===== src/rtl/branch_predictor.sv =====
// Direct-mapped branch predictor: per-entry 2-bit saturating counter plus stored target,
// combinational lookup for fetch and resolution/update from MEM with hit/miss statistics.
module branch_predictor #(
  parameter int ENTRIES = 8,
  parameter int CNT_W   = 16
) (
  input  logic             CLK,
  input  logic             RST,
  input  logic [31:0]      if_pc,
  output logic             pred_taken,
  output logic [31:0]      pred_target,
  input  logic             upd_en,
  input  logic [31:0]      upd_pc,
  input  logic             upd_taken,
  input  logic [31:0]      upd_target,
  input  logic             upd_pred_taken,
  input  logic [31:0]      upd_pred_target,
  output logic             mispredict,
  output logic [31:0]      redirect_pc,
  output logic [CNT_W-1:0] br_count,
  output logic [CNT_W-1:0] miss_count
);

  localparam int IDX   = $clog2(ENTRIES);
  localparam int TAG_W = 30 - IDX;
  localparam logic [CNT_W-1:0] CNT_MAX = {CNT_W{1'b1}};
  localparam logic [CNT_W-1:0] CNT_ONE = {{(CNT_W-1){1'b0}}, 1'b1};

  logic             valid_r  [ENTRIES];
  logic [TAG_W-1:0] tag_r    [ENTRIES];
  logic [31:0]      target_r [ENTRIES];
  logic [1:0]       ctr_r    [ENTRIES];
  logic [CNT_W-1:0] br_count_r;
  logic [CNT_W-1:0] miss_count_r;

  logic [IDX-1:0]   lk_idx_s;
  logic             lk_hit_s;
  logic             lk_taken_s;
  logic [IDX-1:0]   up_idx_s;
  logic             up_hit_s;

  function automatic logic [1:0] ctr_step(input logic [1:0] ctr, input logic taken);
    logic [1:0] nxt;
    case ({taken, ctr})
      3'b1_11: nxt = 2'b11;
      3'b0_00: nxt = 2'b00;
      default: nxt = taken ? (ctr + 2'd1) : (ctr - 2'd1);
    endcase
    return nxt;
  endfunction

  function automatic logic [CNT_W-1:0] sat_inc(input logic [CNT_W-1:0] val);
    logic [CNT_W-1:0] nxt;
    if (val == CNT_MAX) begin
      nxt = val;
    end else begin
      nxt = val + CNT_ONE;
    end
    return nxt;
  endfunction

  // Fetch-side lookup from registered state only; no bypass from a same-cycle update.
  always_comb begin
    lk_idx_s   = if_pc[IDX+1:2];
    lk_hit_s   = valid_r[lk_idx_s] && (tag_r[lk_idx_s] == if_pc[31:IDX+2]);
    lk_taken_s = lk_hit_s & ctr_r[lk_idx_s][1];
    pred_taken = lk_taken_s;
    if (lk_taken_s) begin
      pred_target = target_r[lk_idx_s];
    end else begin
      pred_target = if_pc + 32'd4;
    end
  end

  // Resolution side: hit detection for the update and the mispredict/redirect decision.
  always_comb begin
    up_idx_s   = upd_pc[IDX+1:2];
    up_hit_s   = valid_r[up_idx_s] && (tag_r[up_idx_s] == upd_pc[31:IDX+2]);
    mispredict = upd_en & ((upd_taken != upd_pred_taken) |
                           (upd_taken & upd_pred_taken & (upd_target != upd_pred_target)));
    if (upd_taken) begin
      redirect_pc = upd_target;
    end else begin
      redirect_pc = upd_pc + 32'd4;
    end
  end

  // Predictor table: reset, train on hit, allocate only on a taken miss.
  always_ff @(posedge CLK) begin
    if (RST) begin
      for (int i = 0; i < ENTRIES; i++) begin
        valid_r[i]  <= 1'b0;
        tag_r[i]    <= {TAG_W{1'b0}};
        target_r[i] <= 32'd0;
        ctr_r[i]    <= 2'b01;
      end
    end else if (upd_en) begin
      if (up_hit_s) begin
        ctr_r[up_idx_s] <= ctr_step(ctr_r[up_idx_s], upd_taken);
        if (upd_taken) begin
          target_r[up_idx_s] <= upd_target;
        end
      end else if (upd_taken) begin
        valid_r[up_idx_s]  <= 1'b1;
        tag_r[up_idx_s]    <= upd_pc[31:IDX+2];
        target_r[up_idx_s] <= upd_target;
        ctr_r[up_idx_s]    <= 2'b10;
      end
    end
  end

  // Saturating branch and mispredict statistics; a reset cycle discards the update.
  always_ff @(posedge CLK) begin
    if (RST) begin
      br_count_r   <= {CNT_W{1'b0}};
      miss_count_r <= {CNT_W{1'b0}};
    end else if (upd_en) begin
      br_count_r <= sat_inc(br_count_r);
      if (mispredict) begin
        miss_count_r <= sat_inc(miss_count_r);
      end
    end
  end

  assign br_count   = br_count_r;
  assign miss_count = miss_count_r;

endmodule

===== config.mk =====
export PLATFORM = asap7
export DESIGN_NAME = branch_predictor
export DESIGN_NICKNAME = d
export VERILOG_FILES = /design/src/rtl/branch_predictor.sv
export SDC_FILE = /design/constraint.sdc
export NUM_CORES = 1
export LEC_CHECK = 0
export BUFFER_PORTS_ARGS = -buffer_cell BUFx2_ASAP7_75t_R
export CAP_MARGIN = 15
export CORE_UTILIZATION = 25
export CORNER = BC
export CTS_CLUSTER_SIZE = 25
export DETAILED_ROUTE_END_ITERATION = 8
export PLACE_DENSITY_LB_ADDON = 0.12
export SLEW_MARGIN = 0
export SYNTH_ARGS = -nofsm -noshare
export SYNTH_HDL_FRONTEND = slang
export SYNTH_SLANG_ARGS = --single-unit

===== constraint.sdc =====
# times in ps, capacitances in fF
create_clock -name CLK -period 890 [get_ports CLK]
set_clock_uncertainty 5 [all_clocks]
set_input_delay 178 -clock CLK [delete_from_list [all_inputs] [get_ports CLK]]
set_output_delay 178 -clock CLK [all_outputs]
set_load 1 [all_outputs]

## Word level (Yosys, flattened, before mapping)

Memories as Yosys holds them, arrays and structs flattened.
Cells that the tools add are included.

| storage, ports and cells | value |
|---|---|
| bits in registers | 32 |
| bits in writable memories | 496 |
| input bits | 133 |
| output and inout port bits | 98 |
| memories kept | 4 |

| operators by class | value |
|---|---|
| add/sub/neg operators | 6 |
| eq/ne operators | 7 |
| muxes and demuxes | 36 |
| bitwise gates (word level) | 9 |
| reductions and logical operators | 9 |

Memory list:

| name | depth | width | rd ports | clocked after memory_dff | wr ports | RTL line | text |
|---|---|---|---|---|---|---|---|
| target_r | 8 | 32 | 1 | 0 | 8 | 31 | `logic [31:0] target_r [ENTRIES];` |
| tag_r | 8 | 27 | 2 | 0 | 8 | 30 | `logic [TAG_W-1:0] tag_r [ENTRIES];` |
| ctr_r | 8 | 2 | 2 | 0 | 8 | 32 | `logic [1:0] ctr_r [ENTRIES];` |
| valid_r | 8 | 1 | 2 | 0 | 8 | 29 | `logic valid_r [ENTRIES];` |

Operators by type and width:

| kind | number |
|---|---|
| 32-bit two-way mux | 4 |
| 32-bit by 3-bit adder with 32-bit output, second input constant | 2 |
| 27-bit == test | 2 |
| 16-bit by 1-bit adder with 16-bit output, second input constant | 2 |
| 16-bit == test, second input constant | 2 |
| 32-bit inequality test | 1 |
| 32-bit OR reduction | 1 |
| 27-bit two-way mux | 1 |
| 27-bit OR reduction | 1 |
| 1-bit two-way mux | 20 |
| 2-bit two-way mux | 6 |
| 3-bit two-way mux | 4 |
| 1-bit AND | 4 |
| 2-bit one-hot mux with 2 select lines | 1 |
| 3-bit == test, second input constant | 1 |
| 3-bit zero test | 1 |
| 1-bit OR | 3 |
| 3-bit AND reduction | 1 |
| 2-bit by 1-bit adder with 2-bit output, second input constant | 1 |
| 1-bit logical AND | 2 |
| 1-bit inverter | 2 |
| 2-bit AND reduction | 1 |
| 2-bit OR reduction | 1 |
| 2-bit by 1-bit subtractor with 2-bit output, second input constant | 1 |
| 2 further kinds | 2 |

## Depth between registers and ports, before layout

Gate-level depths: netlist of run 1.
An unclocked memory read counts as a cell.

| depth | value |
|---|---|
| depth in word-level cells | 10 |
| mapped depth | 15 |

## Worst setup path after synthesis of run 1

OpenSTA, ideal clock, no wires.

| timing path | value |
|---|---|
| kind | input-to-output |
| start point | in if_pc[2] |
| end point | out pred_target[29] |
| arrival | 465.4 ps |
| path slack | 241.6 ps |
| stages on the path | 11 |
| cells stage by stage | BUFx3 -> BUFx3 -> AND5x1 -> AND5x1 -> AND5x1 -> AND5x1 -> AND4x1 -> AND3x1 -> AND4x1 -> XNOR2x2 -> AOI21x1 |

| between the ends | value |
|---|---|
| longest elaborated chain between the ends | 5 |
| elaborated cells on any way between the ends | 9 |
| those cells by class | add/sub: 1; eq/ne: 1; mux: 1; bitwise: 1; reduce/logical: 1; memory: 4 |

RTL lines:

| item | RTL line | text |
|---|---|---|
| from (decl) | 9 | `input logic [31:0] if_pc,` |
| memory 8 x 27 bit | - |  |
| 27-bit == test | 65 | `lk_hit_s = valid_r[lk_idx_s] && (tag_r[lk_idx_s] == if_pc[31:IDX+2]);` |
| 1-bit logical AND | 65 |  |
| 1-bit AND | 66 | `lk_taken_s = lk_hit_s & ctr_r[lk_idx_s][1];` |
| 32-bit two-way mux (*) | 68 | `if (lk_taken_s) begin` |
| to (decl) | 11 | `output logic [31:0] pred_target,` |

Every way passes the cells marked *; elsewhere a longest branch is shown, timed or not.

## Worst setup path after layout of run 1

| timing path | value |
|---|---|
| start point | in if_pc[3] |
| end point | out pred_target[28] |

The elaborated chain is that of the path after synthesis.

==> qor.yml, run 1 <==
run_status:
  status: "completed"
sta:
  rsz0062_at_grt: "no"
  finalSetupTns_ps: 0
  min_period_over_period: 0.948
  relSlewSlack: 0.269
  timing_hold_violations_final: 0
  layout_min_cycle_time_ps: 843
  final_max_slew_viol_count: 0
  setup_viol: 0
  tightest_slew_ps: 234
  fmax_mhz: 1190
place:
  gp_congestion: 0.607
  placedInstanceArea_um2: 515
  place_hpwl_mm: 13.5
  dp_cells: 4297
  io_buffers: 230
clock_tree:
  clockBufferDepth: 3
  path_clk_slew_ps: 12
  cts_setup_buffers: 0
  cts.sinks: 528
  cts_buffers: 35
  ctsHoldBuffers: 0
  clock_latency_ps: 74
  cts_tree: "done"
  htree_num_levels: 2
  cts-root-buf: "BUFx16f"
  ctsResizeCount: 0
routing:
  drc: 0
  routedWlPerCell_um: 4.58
  vias: 39400
  routed_via_density: 9.04
  wl_mm: 20.0
  antenna_left: 0
  dr.pass1.iters: 5
  m2_length_mm: 8.66
  dr_wl_m3_mm: 9.52
  wl_m4_mm: 1.30
  drt_iter0_markers: 782
cells_and_area:
  layout_commonest_cell: "DFFHQNx1"
  utilization: 0.265
  most-common-layout-cells: "DFFHQNx1, OA21x2, INVx1"
  num_antenna_cells: 0
  layout-drive-gt1-share: 0.423
  fill_cells: 8991
  final_nets: 4053
  flow.area_growth_from_synthesis_pct: 5.13
  instances_no_fill: 4361
  postLayoutCellArea_um2: 535
yosys:
  syn_nets: 4114
  netlist.top_cell.by_area: "DFFHQNx1"
  ys_top_cells_by_area: "DFFHQNx1, AO211x2, OA21x2"
  avgSynthCellArea_um2: 0.128
  syn_inst: 3981
  seq_area_frac_synth: 0.303
  synth_area_um2: 509
  synth.distinct_cells: 47
  synth_warnings: 1
  async_reset_ff_frac: 0
  synth.top_cell.area_share: 0.303
  synthFlopType: "DFFHQNx1"
  synth_seq_cells: 528
pwr:
  pwr-share-clk: 0.435
  swShare: 0.268
  seqPwrFrac: 0.410
  power_frac_comb: 0.155
  p_int_uw: 1680
  peakVddDrop_mv: 1.82
  p_per_area_nw_per_um2: 4290
  switchingPower_uw: 615
  leakagePower_uw: 0.362
grt:
  grt_usage: 0.104
  grt_pass1_vias: 33300
  grt_max_degree: 129
  grt_pass1_wl_mm: 26.5
  overflow: 0
critical_path:
  crit_fanout: 42
  cp.required_ps: 707
  end_kind: "output pin"
  ff2ff_path_depth: 10
  crit_path_start_kind: "input port"
  crit_arrival_ps: 660
  critical_path_class: "in -> out"
floorplanning:
  die-area_um2: 2220
  row_count: 166
  dieWidth_um: 47.1
  io_pins: 231
  design.core.area_um2: 2020
  initial_core_util: 0.252
  die_h_um: 47.1
min_path:
  hold_class: "reg -> reg"
  hold_depth: 1
job:
  maxCapViolations: 0
==> registers in the layout, indices dropped and copies added, names as in the netlist <==
signal	flops
target_r	256
br_count	16
miss_count	16
tag_r	216
valid_r	8
ctr_r	16
==> worst paths after layout <==
path                              startpoint               to  slack, ps
worst min-delay path            br_count[15]     br_count[15]         34
worst min register to register  br_count[15]     br_count[15]         34
worst max register to register  tag_r[2][15]     tag_r[5][10]        444
worst max-delay path                if_pc[3]  pred_target[28]         47
==> power by group through the flow <==
stage,Combinational (µW),Sequential [µW],Clock (µW)
2_1_floorplan,269,966,0
3_3_place_gp,353,970,0
4_1_cts,353,941,1010
3_5_place_dp,352,970,0
5_1_grt,368,940,1040
6_report,356,940,999
==> metal layers <==
layer,vias to the layer above,global-route usage
M4,263,0.0239
M5,2,0.0177
M2,23500,0.252
M6,0,0
M7,-,0
M1,13800,-
M3,1854,0.209
==> synth_stat cells (8+ instances only) <==
cell      number
OR5x1         12
OR2x2         42
NOR2x1       247
AO211x2      233
BUFx2        321
AND4x1        18
OAI21x1      150
BUFx6f        11
AND5x1        16
OA222x2        8
AND2x2        99
NAND2x1      304
XOR2x2        41
OAI22x1       20
AO221x1       11
AOI21x1       50
OA33x2         8
AO21x1       260
OR4x1         39
OA211x2      262
BUFx3         67
AND3x1        73
OR3x1        187
OA22x2        31
XNOR2x2       56
DFFHQNx1     528
INVx1        345
OA21x2       488
==> critical path: stages <==
cell and delay [ps]:
BUFx4 23, INVx2 71, BUFx3 39, OA211x2 31, OR3x1 24, AO33x2 34, AO211x2 18, OR4x1 24
OR4x1 30, INVx1 45, BUFx3 35, OA22x2 25, BUFx2 14
==> area by class of cell <==
| type | instances | area (µm²) | share of cell area |
|---|---|---|---|
| Tap cell | 416 | 12.1 | 0.0227 |
| Clock inverter | 9 | 1.88 | 0.00352 |
| Timing Repair Buffer | 308 | 25.7 | 0.0480 |
| Sequential cell | 528 | 154 | 0.288 |
| Inverter | 348 | 15.3 | 0.0287 |
| Multi-Input combinational cell | 2699 | 308 | 0.576 |
| Clock buffer | 53 | 17.9 | 0.0334 |
==> cells by family (layout without fill, tap and decap cells) <==
kind of cell	Yosys count	after routing	synth area share
compound gates	1549	1549	0.387
xor+xnor	99	99	0.0313
fa+ha+maj	1	1	0.000258
buf+inv	754	718	0.0926
flops	528	528	0.303
simple gates	1050	1050	0.187
==> per-stage QoR <==
step | hold WS (ps) | worst slack, ps | power [µW]
2_1_floorplan | 31.9 | 242 | 1230
3_5_place_dp | 34.5 | 79.9 | 1320
4_1_cts | 34.8 | 79.1 | 2310
3_3_place_gp | 34.0 | 85.0 | 1320
6_report | 34.3 | 46.5 | 2300
5_1_grt | 35.8 | 45.8 | 2350
No activity file was read; power rests on OpenSTA's default activity.
==> run 2: changes to the inputs <==
==> constraint.sdc (replaced) <==
# times in ps, capacitances in fF
create_clock -name CLK -period 950 [get_ports CLK]
set_clock_uncertainty 5 [all_clocks]
set_input_delay 190 -clock CLK [delete_from_list [all_inputs] [get_ports CLK]]
set_output_delay 190 -clock CLK [all_outputs]
set_load 1 [all_outputs]
==> run 2 against run 1 <==
Critical path depth unchanged. Power down 6.2%. Register-to-register slack better by 8 ps. Flip-flop and latch count unchanged. First-iteration DRC count up 4.2%. Design area up 0.12%. Sequential share of layout area about the same. Worst hold slack better by 0.51 ps. Via count down 0.30%. Setup slack worse by 26 ps. Critical path type unchanged. Critical endpoint unchanged. Largest cell class unchanged.
==> qor.yml, run 2 (synthesis results as in run 1) <==
critical_path:
  regToRegSetupSlack_ps: 452
  cp.required_ps: 755
  ff2ff_path_depth: 10
  critical_path_class: "in -> out"
  crit_arrival_ps: 735
  end_kind: "output pin"
  r2r-start: "tag_r[2][15]"
  crit_path_end: "pred_target[28]"
  startpoint: "if_pc[2]"
  rr_endpoint: "tag_r[2][3]"
  crit_fanout: 81
  crit_path_start_kind: "input port"
cells_and_area:
  instances_no_fill: 4364
  layout-drive-gt1-share: 0.423
  num_antenna_cells: 0
  final_nets: 4055
  regMostFlops: "target_r"
  largest_reg_flops: 256
  top_regs: "target_r x256, tag_r x216"
  most-common-layout-cells: "DFFHQNx1, OA21x2, INVx1"
  fill_cells: 8920
  flow.area_growth_from_synthesis_pct: 5.26
  layout_commonest_cell: "DFFHQNx1"
clock_tree:
  ctsHoldBuffers: 0
  cts_setup_buffers: 0
  htree_num_levels: 2
  ctsResizeCount: 0
  cts_tree: "done"
  clock_latency_ps: 75
  cts.sinks: 528
  cts_buffers: 35
  cts-root-buf: "BUFx16f"
  clockBufferDepth: 3
  path_clk_slew_ps: 14
pwr:
  leakagePower_uw: 0.362
  p_per_area_nw_per_um2: 4020
  fin_total_pwr_uw: 2150
  peakVddDrop_mv: 2.65
place:
  dp_slack_ps: 70.6
  io_buffers: 230
  place_hpwl_mm: 13.5
  dp_cells: 4298
  gp_congestion: 0.595
floorplanning:
  die-area_um2: 2220
  initial_core_util: 0.252
  design.core.area_um2: 2020
  dieWidth_um: 47.1
  io_pins: 231
  die_h_um: 47.1
  row_count: 166
grt:
  overflow: 0
  grt_max_degree: 118
  grt_pass1_wl_mm: 26.2
  grt_usage: 0.102
  grt_pass1_vias: 32900
routing:
  dr.pass1.iters: 4
  routedWlPerCell_um: 4.53
  drc: 0
  antenna_left: 0
  vias: 39300
  drt_iter0_markers: 815
  routed_via_density: 9.01
  wl_mm: 19.8
sta:
  finalSetupTns_ps: 0
  setup_viol: 0
  fmax_mhz: 1080
  min_period_over_period: 0.979
  layout_min_cycle_time_ps: 930
  finalWorstSetupSlack_ps: 20.3
  final_max_slew_viol_count: 0
  tightest_slew_ps: 311
  rsz0062_at_grt: "no"
  relSlewSlack: 0.0276
  timing_hold_violations_final: 0
min_path:
  hold_depth: 1
  hold_class: "reg -> reg"
job:
  maxCapViolations: 0
run_status:
  status: "completed"
run 2: cell types whose count changed in the layout (fill, tap and decap cells not counted), moves of 3 or more:
cell	delta
BUFx12	+3
INVx6	-3
BUFx6f	-5
BUFx3	+4
run 2: how the worst min path moves through the flow:
stage	end	slack, ps	start
5_1_grt	br_count[15]	37	br_count[15]
3_3_place_gp	br_count[15]	34	br_count[15]
4_1_cts	br_count[15]	35	br_count[15]
6_report	br_count[15]	35	br_count[15]
2_1_floorplan	br_count[15]	32	br_count[15]
3_5_place_dp	br_count[15]	35	br_count[15]
run 2: layout make-up:
type / count / area (µm²) / share of cell area
well taps: 416 / 12.1 / 0.0226
inverters: 348 / 15.3 / 0.0286
flip-flops and latches: 528 / 154 / 0.287
multi-input cells: 2699 / 308 / 0.575
repair buffers: 310 / 26.0 / 0.0485
clock inverters: 10 / 2.13 / 0.00397
clock buffers: 53 / 18.0 / 0.0336
run 2: power breakdown:
| group | switching [µW] | internal, µW | leakage, µW |
|---|---|---|---|
| sequential | 16.5 | 864 | 0.0866 |
| clock | 366 | 572 | 0.0196 |
| combinational | 191 | 143 | 0.256 |
| total | 573 | 1580 | 0.362 |
run 2: layer usage:
metal | vias to the layer above | global-route usage | wire length (µm) | part of all wire
M1 | 13800 | - | - | -
M2 | 23400 | 0.247 | 8530 | 0.43
M3 | 1868 | 0.212 | 9610 | 0.49
M4 | 239 | 0.0225 | 1280 | 0.065
M5 | 0 | 0.0122 | 343 | 0.017
M6 | 0 | 0 | 0 | 0
M7 | - | 0 | 0 | 0
run 2: stage by stage:
| stage | util | hold WS (ps) | cell area (µm²) |
|---|---|---|---|
| floorplan | - | 31.9 | 509 |
| global placement | 0.255 | 33.7 | 514 |
| detailed placement | 0.255 | 34.9 | 515 |
| CTS | 0.265 | 35.1 | 535 |
| global route | 0.265 | 37.5 | 536 |
| finish | 0.265 | 34.8 | 536 |
run 2: worst max-delay path, stage by stage:
cell and delay (ps):
BUFx8 19, BUFx16f 30, INVx2 78, OA211x2 60
OR3x1 28, AO33x2 37, AO211x2 18, OR4x1 23
OR4x1 32, INVx1 48, BUFx3 36, OA22x2 24
BUFx2 13
==> run 3: changes to the inputs <==
--- a/config.mk
+++ b/config.mk
@@ -7,8 +7,11 @@
 export LEC_CHECK = 0
 export BUFFER_PORTS_ARGS = -buffer_cell BUFx2_ASAP7_75t_R
 export CAP_MARGIN = 15
+export CELL_PAD_IN_SITES_DETAIL_PLACEMENT = 0
+export CELL_PAD_IN_SITES_GLOBAL_PLACEMENT = 2
 export CORE_UTILIZATION = 25
 export CORNER = BC
+export CTS_CLUSTER_DIAMETER = 25
 export CTS_CLUSTER_SIZE = 25
 export DETAILED_ROUTE_END_ITERATION = 8
 export PLACE_DENSITY_LB_ADDON = 0.12
==> run 3 against run 2 <==
Combinational power rose by 3%. Critical path type unchanged. First-iteration DRC count fell by 17%. Core utilization fell by 0.44 points. Largest power group is now sequential cells. Flip-flop and latch count did not move. Sequential power fell by 0.5%. Power fell by 12%.
==> qor.yml, run 3 (synthesis results as in run 1) <==
cells_and_area:
  utilization: 0.261
  flow.area_growth_from_synthesis_pct: 3.52
  multi_input_area_um2: 308
  regArea_um2: 154
  final_nets: 4048
  top_regs: "target_r x256, tag_r x216"
  num_antenna_cells: 0
  regMostFlops: "target_r"
  layout_commonest_cell: "DFFHQNx1"
  largest_reg_flops: 256
  most-common-layout-cells: "DFFHQNx1, OA21x2, INVx1"
  layout-drive-gt1-share: 0.419
  fill_cells: 9063
place:
  place_hpwl_mm: 14.4
  io_buffers: 230
  gp_congestion: 0.585
sta:
  min_period_over_period: 0.900
  finalSetupTns_ps: 0
  fmax_mhz: 1170
  final_max_slew_viol_count: 0
  worst_hold_slack_ps: 34.3
  rsz0062_at_grt: "no"
  tightest_slew_ps: 276
  layout_min_cycle_time_ps: 855
  timing_hold_violations_final: 0
  setup_viol: 0
  relSlewSlack: 0.138
floorplanning:
  row_count: 166
  io_pins: 231
  die-area_um2: 2220
  dieWidth_um: 47.1
  design.core.area_um2: 2020
  initial_core_util: 0.252
  die_h_um: 47.1
routing:
  drc: 0
  routedWlPerCell_um: 4.94
  routed_via_density: 9.13
  wl_mm: 21.4
  dr.pass1.iters: 5
  antenna_left: 0
  vias: 39600
  drt_iter0_markers: 678
clock_tree:
  cts_tree: "done"
  htree_num_levels: 1
  ctsResizeCount: 0
  cts_buffers: 25
  cts.sinks: 528
  clockBufferDepth: 3
  cts-root-buf: "BUFx16f"
  cts_setup_buffers: 0
  path_clk_slew_ps: 16
  ctsHoldBuffers: 0
  clock_latency_ps: 77
critical_path:
  cpMostUsedCell: "OR4x1"
  crit_path_top_delay_cell: "INVx2"
  critical_path_class: "in -> out"
  path_cells: "BUFx4, INVx2, OA211x2, OR3x1, AND3x1, OR4x1, OR5x1, OR4x1, INVx1, BUFx3, OA21x2, BUFx2"
  crit_arrival_ps: 660
  crit_path_start_kind: "input port"
  crit_fanout: 51
  slowest_delay_ps: 73
  cp.required_ps: 755
  end_kind: "output pin"
run_status:
  status: "completed"
grt:
  grt_usage: 0.111
  grt_max_degree: 93
  grt_pass1_wl_mm: 27.9
  overflow: 0
  grt_pass1_vias: 33100
pwr:
  peakVddDrop_mv: 1.92
  leakagePower_uw: 0.354
  p_per_area_nw_per_um2: 3580
min_path:
  hold_class: "reg -> reg"
job:
  maxCapViolations: 0
==> run 3: cell types whose count changed in the layout (fill, tap and decap cells not counted), sizes merged <==
cell and change:
CKINVDC -3, BUF -25, INV -4
==> run 3: metrics by stage <==
step	std cells	setup slack [ps]	cell area (µm²)	power, µW
2_1_floorplan	3981	278	509	1160
3_3_place_gp	4302	120	515	1250
3_5_place_dp	4302	119	515	1250
4_1_cts	4330	118	526	1900
5_1_grt	4332	79.9	527	1930
6_report	4332	94.9	527	1890
==> run 3: metal layers <==
layer	track usage	vias up	wire length, µm
M1	-	13700	-
M2	0.267	23800	9320
M3	0.231	1782	10500
M4	0.0209	234	1200
M5	0.0145	0	403
M6	0	0	0
M7	0	-	0
==> run 3: final cells by class <==
cell class / count / share of cell area
multi-input combinational: 2699 / 0.585
sequential: 528 / 0.292
clock inverter: 3 / 0.00122
clock buffer: 25 / 0.0201
tap: 416 / 0.0230
timing repair buffer: 313 / 0.0494
inverter: 348 / 0.0291
==> run 3: report_power, final <==
part	total (µW)	internal, µW	switching [µW]
sequential	877	861	15.8
clock	667	344	322
combinational	343	145	198
total	1890	1350	536
==> run 3: worst paths after layout <==
kind / startpoint / end / slack (ps) / depth (start not counted)
min: br_count[15] / br_count[15] / 34 / 1
max: if_pc[3] / pred_target[3] / 95 / 12
max reg2reg: tag_r[5][8] / tag_r[4][6] / 482 / 10
min reg2reg: br_count[15] / br_count[15] / 34 / 1
==> run 3: critical path: cells and delay by family <==
family,cells,cell delay [ps]
AND/OR/NAND/NOR,5,141
buffers and inverters,5,196
AO/OA/AOI/OAI,2,81
